==> src/rtl/sd_pkg.sv <==
`default_nettype none
// ============================================================================
//  Module   : sd_pkg
//  Purpose  : Shared definitions for the SD command arbiter slice: the
//             arbiter state encoding, the "no response" R1 value and the SD
//             command indices used by the requesters.
//  Ports    : none (package)
//  Revision : 1.0  initial release
// ============================================================================
package sd_pkg;

    // Transaction sequencer states, 3-bit encoded.
    typedef enum logic [2:0] {
        ST_IDLE      = 3'd0,
        ST_LOAD      = 3'd1,
        ST_CMD_START = 3'd2,
        ST_CMD_WAIT  = 3'd3,
        ST_RP_START  = 3'd4,
        ST_RP_WAIT   = 3'd5,
        ST_DONE      = 3'd6
    } sd_state_t;

    // R1 value reported when the card never answered.
    localparam logic [7:0] R1_NONE = 8'hFF;

    // SD command indices issued by the init sequencer and block reader.
    localparam logic [5:0] CMD0   = 6'd0;
    localparam logic [5:0] CMD8   = 6'd8;
    localparam logic [5:0] CMD17  = 6'd17;
    localparam logic [5:0] CMD55  = 6'd55;
    localparam logic [5:0] ACMD41 = 6'd41;

endpackage
`default_nettype wire

==> src/rtl/sd_rr_pick.sv <==
`default_nettype none
// ============================================================================
//  Module   : sd_rr_pick
//  Purpose  : Combinational two-way round-robin picker.
//  Ports    : req[1:0]   request levels of port 1 / port 0
//             lastOwner  port served by the previous transaction
//             locked     previous owner holds the engines for a follow-on
//             pick[1:0]  one-hot winner (2'b00 when nobody may be served)
//  Revision : 1.0  initial release
// ============================================================================
module sd_rr_pick (
    input  logic [1:0] req,
    input  logic       lastOwner,
    input  logic       locked,
    output logic [1:0] pick
);

    always_comb begin
        pick = 2'b00;
        if (locked) begin
            // Only the locked owner may continue; the other port waits.
            pick = lastOwner ? {req[1], 1'b0} : {1'b0, req[0]};
        end else if (req == 2'b11) begin
            // Tie goes to the port that was not served last.
            pick = lastOwner ? 2'b01 : 2'b10;
        end else begin
            pick = req;
        end
    end

endmodule
`default_nettype wire

==> src/rtl/sd_cmd_arbiter.sv <==
`default_nettype none
// ============================================================================
//  Module   : sd_cmd_arbiter
//  Purpose  : Shares one SD_CMD and one SD_RP engine between two requesters.
//             Round-robin grant, then command -> response sequencing, card CS
//             control and a response timeout.
//  Ports    : clk, reset                 clock, synchronous active-high reset
//             req/index/argument/lockN   requester side (N = 0, 1)
//             grantN, done, response,    owner indication, completion pulse,
//             timeout                    R1 byte and no-response flag
//             cmd*                       SD_CMD engine handshake
//             rp*                        SD_RP engine handshake
//             CS                         card chip select, active low
//  Revision : 1.0  initial release
// ============================================================================
module sd_cmd_arbiter
    import sd_pkg::*;
#(
    parameter int TIMEOUT_CYCLES = 4096,
    parameter int CNT_W          = 13
) (
    input  logic        clk,
    input  logic        reset,
    input  logic        req0,
    input  logic        req1,
    input  logic [5:0]  index0,
    input  logic [5:0]  index1,
    input  logic [31:0] argument0,
    input  logic [31:0] argument1,
    input  logic        lock0,
    input  logic        lock1,
    output logic        grant0,
    output logic        grant1,
    output logic        done,
    output logic [7:0]  response,
    output logic        timeout,
    output logic [5:0]  cmdIndex,
    output logic [31:0] cmdArgument,
    output logic        cmdStart,
    input  logic        cmdBusy,
    input  logic        cmdFinish,
    output logic        rpStart,
    input  logic        rpBusy,
    input  logic        rpFinish,
    input  logic [7:0]  rpResponse,
    output logic        CS
);

    sd_state_t        r_state;
    logic             r_owner;
    logic             r_lastOwner;
    logic             r_locked;
    logic [CNT_W-1:0] r_cnt;
    logic [1:0]       w_pick;
    logic             w_ownerLock;

    sd_rr_pick u_pick (
        .req       ({req1, req0}),
        .lastOwner (r_lastOwner),
        .locked    (r_locked),
        .pick      (w_pick)
    );

    assign w_ownerLock = r_owner ? lock1 : lock0;

    always_ff @(posedge clk) begin
        if (reset) begin
            r_state     <= ST_IDLE;
            r_owner     <= 1'b0;
            r_lastOwner <= 1'b1;
            r_locked    <= 1'b0;
            r_cnt       <= '0;
            CS          <= 1'b1;
            grant0      <= 1'b0;
            grant1      <= 1'b0;
            done        <= 1'b0;
            timeout     <= 1'b0;
            response    <= R1_NONE;
            cmdStart    <= 1'b0;
            rpStart     <= 1'b0;
            cmdIndex    <= '0;
            cmdArgument <= '0;
        end else begin
            done <= 1'b0;
            case (r_state)
                ST_IDLE: begin
                    // A locked owner with req low keeps grant and CS here.
                    if (w_pick != 2'b00) begin
                        r_owner     <= w_pick[1];
                        grant0      <= w_pick[0];
                        grant1      <= w_pick[1];
                        CS          <= 1'b0;
                        cmdIndex    <= w_pick[1] ? index1 : index0;
                        cmdArgument <= w_pick[1] ? argument1 : argument0;
                        r_state     <= ST_LOAD;
                    end
                end
                ST_LOAD: begin
                    if (!cmdBusy) begin
                        r_state <= ST_CMD_START;
                    end
                end
                ST_CMD_START: begin
                    cmdStart <= 1'b1;
                    r_state  <= ST_CMD_WAIT;
                end
                ST_CMD_WAIT: begin
                    if (cmdFinish) begin
                        cmdStart <= 1'b0;
                        r_state  <= ST_RP_START;
                    end
                end
                ST_RP_START: begin
                    if (!rpBusy) begin
                        rpStart <= 1'b1;
                        r_cnt   <= '0;
                        r_state <= ST_RP_WAIT;
                    end
                end
                ST_RP_WAIT: begin
                    r_cnt <= r_cnt + 1'b1;
                    if (rpFinish) begin
                        response <= rpResponse;
                        timeout  <= 1'b0;
                        rpStart  <= 1'b0;
                        done     <= 1'b1;
                        r_state  <= ST_DONE;
                    end else if (r_cnt == CNT_W'(TIMEOUT_CYCLES - 1)) begin
                        response <= R1_NONE;
                        timeout  <= 1'b1;
                        rpStart  <= 1'b0;
                        done     <= 1'b1;
                        r_state  <= ST_DONE;
                    end
                end
                ST_DONE: begin
                    // done is visible during this state and clears on exit.
                    r_lastOwner <= r_owner;
                    r_locked    <= w_ownerLock;
                    if (!w_ownerLock) begin
                        grant0 <= 1'b0;
                        grant1 <= 1'b0;
                        CS     <= 1'b1;
                    end
                    r_state <= ST_IDLE;
                end
                default: begin
                    r_state <= ST_IDLE;
                end
            endcase
        end
    end

endmodule
`default_nettype wire

==> config.mk <==
export PLATFORM = asap7
export DESIGN_NAME = sd_cmd_arbiter
export DESIGN_NICKNAME = d
export VERILOG_FILES = /design/src/rtl/sd_pkg.sv /design/src/rtl/sd_rr_pick.sv /design/src/rtl/sd_cmd_arbiter.sv
export SDC_FILE = /design/constraint.sdc
export NUM_CORES = 1
export LEC_CHECK = 0
export BUFFER_PORTS_ARGS = -buffer_cell BUFx2_ASAP7_75t_R
export CORE_ASPECT_RATIO = 2
export CORE_UTILIZATION = 35
export CORNER = WC
export DETAILED_ROUTE_END_ITERATION = 8
export HOLD_SLACK_MARGIN = 5.0
export MAX_ROUTING_LAYER = M5
export REMOVE_ABC_BUFFERS = 1
export SYNTH_ARGS = -nofsm -noshare
export SYNTH_HDL_FRONTEND = slang
export SYNTH_SLANG_ARGS = --single-unit
==> constraint.sdc <==
# times in ps, capacitances in fF
create_clock -name clk -period 570 [get_ports clk]
set_input_delay 85.5 -clock clk [delete_from_list [all_inputs] [get_ports clk]]
set_output_delay 85.5 -clock clk [all_outputs]
set_load 2 [all_outputs]
# After elaboration in Yosys (flattened, before gate mapping)
# Index checks and enable logic that the tools add are counted.
# W data, S select, Z words.
dict set report totals {
  rom_bits 0
  latchBits 0
  wordCells 81
  ff_bits 72
  ramBits 0
  n_memories 0
  inputBits 94
  output_inout_bits 53
}
dict set report op_classes {
  muxes 36
  order_cmp 0
  eq_ne 14
  n_mul 0
  n_reduce_logical 14
  shifts 0
  n_addsub 1
  bitwise 1
  n_div 0
}
# cell n
set op_table {}
lappend op_table {{$mux W32} 1}
lappend op_table {{$pmux W13 S2} 1}
lappend op_table {{$mux W3} 6}
lappend op_table {{$pmux W3 S6} 1}
lappend op_table {{$mux W8} 2}
lappend op_table {{$mux W1} 14}
lappend op_table {{$add A13 B1 Y13 const B} 1}
lappend op_table {{$eq A13 B12 Y1 const B} 1}
lappend op_table {{$mux W13} 1}
lappend op_table {{$ne A2 B2 Y1 const B} 5}
lappend op_table {{$pmux W1 S2} 5}
lappend op_table {{$reduce_bool A2 Y1} 5}
lappend op_table {{$eq A3 B3 Y1 const B} 3}
lappend op_table {{$mux W2} 4}
lappend op_table {{$reduce_and A2 Y1} 4}
lappend op_table {{$eq A3 B2 Y1 const B} 2}
lappend op_table {{$mux W6} 1}
lappend op_table {{$reduce_and A3 Y1} 2}
lappend op_table {{$reduce_and A5 Y1} 1}
lappend op_table {{$eq A3 B1 Y1 const B} 1}
lappend op_table {{$logic_not A3 Y1} 1}
lappend op_table {{$ne A3 B3 Y1 const B} 1}
lappend op_table {{$eq A2 B2 Y1 const B} 1}
lappend op_table {{$reduce_or A2 Y1} 1}
lappend op_table {{$not A1 Y1} 1}

# Depth between registers and ports, before layout
dict set report logic_depth {
  word_depth 6
  mapped_depth 8
  depth_no_buf 5
}

# Cells and area by module
# A second synthesis with hierarchy kept.
dict set report hier_totals {
  cells_unflattened 499
  hier_area_um2 57.810
}
# module seq_area_each_um2 n_inst area_per_inst_um2 cells_per_inst
set by_module_without_submodules {}
lappend by_module_without_submodules {sd_cmd_arbiter 20.995 1 57.052 491}
lappend by_module_without_submodules {sd_rr_pick 0.000 1 0.758 8}

# Least setup slack after synthesis
# Ideal clock, no wire load.
dict set report synth_timing {
  kind {reg-to-reg}
  from {reg r_cnt[0]}
  to {reg r_cnt[11]}
  period_less_slack_ps 480.2
  arrival_ps 452.0
  stages_incl_launch_ff 7
  required_ps 541.8
  n_path_buf 1
  setup_ps 28.2
  setup_slack_ps 89.8
  path_cell_list {DFFHQNx1 OR4x2 OR4x1 BUFx3 OR5x2 XOR2x2 AND2x2}
}
dict set report synth_via {
  elab_chain_len 2
}
# item line
set synth_lines {}
lappend synth_lines {{start: declaration} sd_cmd_arbiter.sv:53} ;# logic [CNT_W-1:0] r_cnt;
lappend synth_lines {{start signal: assignment} sd_cmd_arbiter.sv:121} ;# r_cnt <= r_cnt + 1'b1;
lappend synth_lines {{$add A13 B1 Y13} sd_cmd_arbiter.sv:121}
lappend synth_lines {{$pmux W13 S2} sd_cmd_arbiter.sv:85} ;# case (r_state)
# No other way between the ends.
# A chain may end at the register's enable or synchronous reset.

# Final worst setup path
dict set report layout_timing {
  from {reg r_cnt[0]}
  to {reg r_cnt[9]}
}
# Same word-level chain as after synthesis.

==> results.toml <==
[clock_network]
cts_resized = 0
htree_levels = 3
cts_tree = "done"
cts_root_buf = "BUFx4"
clk_path_buf_depth = 2
cts_hold_buf = 0
clk_latency_ps = 92
cts_sinks = 72
cts_setup_buffers = 0
cts_buffers = 9
clk_pin_slew_ps = 34

[grt]
grt_max_degree = 40
grt_pass1_vias = 4618
grt_use_total = 0.0940
grt_overflow = 0
grt_pass1_wl_mm = 2.10

[yosys]
synth_cells = 503
syn_area_per_cell_sq_um = 0.116
ys_seq_elements = 72
synthXorXnorAreaFrac = 0.00825
yosys.area_share.simple = 0.209
ys_seq_area_frac = 0.360
synth_compound_area_frac = 0.269
synth-adder-area-share = 0
synth_comb_area_leader = "compound AO/OA/AOI/OAI gates"
ys_warn_count = 1
syn_area_sq_um = 58.3
synth_cell_types = 33

[critical_path]
crit_path_end_kind = "register"
crit_arrival_ps = 567
worstPathCellList = "OR4x2 -> OR4x1 -> BUFx2 -> OR3x1 -> XOR2x2 -> AND2x2"
cp.required_ps = 644
crit_path_max_incr_delay_ps = 110
startpoint_type = "register"
worst_path_max_delay_cell = "DFFHQNx1"
critical_path_class = "register to register"
crit_fanout = 6

[min_path]
min_path_type = "input port to register"

[die]
core_sq_um = 164
fp-row-count = 67
die-area_sq_um = 225
io_pins = 147
dieWidth_um = 11.1
die_h_um = 20.3
start_util = 0.355

[drt]
routed-wl-m3_um = 686
routed_wl_mm = 1.32
drc = 0
ant_nets = 0
dr_total_vias = 4482
drt_iter0_drc = 91
avgRoutedWirePerCell_um = 1.80
vias_per_cell = 6.11
wl_m2_um = 446
m4_length_um = 106
firstDrtPassIters = 4

[power]
leakage_nw = 844
p_sw_uw = 166
power_frac_comb = 0.435
seqPwrFrac = 0.352
intPower_uw = 362
p_clk_frac = 0.212
swShare = 0.314
p_total_uw = 529
p_per_area_nw_per_um2 = 7530
peakVddDrop_v = 0.00167

[sta]
maxSlewViolCount = 0
fmax_ghz = 2.03
hold_violations = 0
final.period_utilization = 0.866
finalSetupViolCount = 0
worst_pin_slew_ps = 209
maxSlewHeadroom = 0.346
rsz0062_at_grt = "false"
fin_skew_ps = 5.87
finalCriticalPeriod_ps = 494

[final_layout]
drive_gt1_frac = 0.429
fin_util = 0.428
layout_common_cells = "BUFx2 (156), AO21x1 (89), DFFHQNx1 (72)"
mostFrequentLayoutCell = "BUFx2"
layout.nets = 688
fillerInstances = 888
diodes = 0
area_growth_pct = 20.5
multi_input_area_sq_um = 28.3
seqCellArea_sq_um = 21.0

[run_status]
outcome = "completed"

[place]
gp_congestion = 0.565
io_buffers = 146
dp_hpwl_mm = 1.01

[job]
cap_violations = 0
## final timing paths
check	from	endpoint	slack [ps]	cells past startpoint
worst min-delay path	rpFinish	timeout	42	3
worst min register to register	grant1	grant1	99	2
worst max-delay path	r_cnt[0]	r_cnt[9]	76	6
worst max register to register	r_cnt[0]	r_cnt[9]	76	6
## kinds of logic (layout without fill, tap and decap cells)
kind of cell,Yosys count,after routing
AO/OA/AOI/OAI,154,154
XOR/XNOR,3,3
buffers and inverters,143,239
flip-flops,72,72
AND/OR/NAND/NOR,131,131
## final cells by class
| type | count | share of cell area |
|---|---|---|
| multi-input combinational | 288 | 0.403 |
| sequential | 72 | 0.299 |
| timing repair buffer | 158 | 0.165 |
| tap | 134 | 0.0556 |
| inverter | 65 | 0.0407 |
| clock buffer | 15 | 0.0361 |
| clock inverter | 1 | 0.00104 |
## per-layer routing
layer / part of all wire / global-route usage / vias up
M6: 0 / - / 0
M4: 0.080 / 0.0363 / 85
M1: - / - / 1858
M5: 0.062 / 0.0301 / 0
M7: 0 / - / -
M3: 0.52 / 0.159 / 227
M2: 0.34 / 0.125 / 2312
## cell usage after synthesis (all sizes together)
| library cell | count | area, sq um |
|---|---|---|
| AO21 | 91 | 7.99 |
| BUF | 78 | 6.12 |
| DFFHQN | 72 | 21.0 |
| INV | 65 | 2.84 |
| AND3 | 50 | 4.37 |
| OA211 | 40 | 4.67 |
| NAND2 | 19 | 1.66 |
| OR2 | 14 | 1.43 |
| OR3 | 13 | 1.14 |
| AND2 | 11 | 0.962 |
| OR4 | 9 | 0.977 |
| NOR2 | 8 | 0.700 |
| AO32 | 4 | 0.467 |
| AOI21 | 4 | 0.467 |
| OA21 | 4 | 0.408 |
| OAI21 | 4 | 0.467 |
| AOI211 | 3 | 0.525 |
| XOR2 | 3 | 0.481 |
| NOR3 | 2 | 0.321 |
| OR5 | 2 | 0.262 |
| AND4 | 1 | 0.102 |
| AND5 | 1 | 0.117 |
| AO211 | 1 | 0.233 |
| AO221 | 1 | 0.146 |
| NAND3 | 1 | 0.160 |
| OA33 | 1 | 0.146 |
| OAI22 | 1 | 0.146 |
## critical path, delay by kind of cell (launching register included)
family                 cells  cell delay, ps
XOR/XNOR                   1              53
buffers and inverters      1              55
flip-flops                 1             110
AND/OR/NAND/NOR            4             258
## metrics by stage
step                      hold slack, ps  instances  cell area (sq um)  setup TNS (ps)  setup slack (ps)
after floorplan                     76.8        425               52.2           -1800             -46.6
after global placement              98.5        717               67.7               0              84.4
after detailed placement             101        717               67.7               0              76.0
after CTS                           39.1        733               70.3               0              76.0
after global routing                38.2        733               70.3               0              64.7
final                               41.5        733               70.3               0              76.2
## power groups by stage
stage | registers (mW) | clock network (mW) | logic [mW]
after CTS | 0.187 | 0.114 | 0.232
final | 0.187 | 0.112 | 0.230
after global routing | 0.188 | 0.118 | 0.243
after global placement | 0.192 | 0 | 0.229
after floorplan | 0.194 | 0 | 0.162
after detailed placement | 0.192 | 0 | 0.231
## flip-flops by register name, summed over array words and instances, names as in the netlist, 3 cells and up
register     flops
cmdArgument     32
response         8
r_cnt           13
cmdIndex         6
r_state          3
No activity file was read; power rests on OpenSTA's default activity.
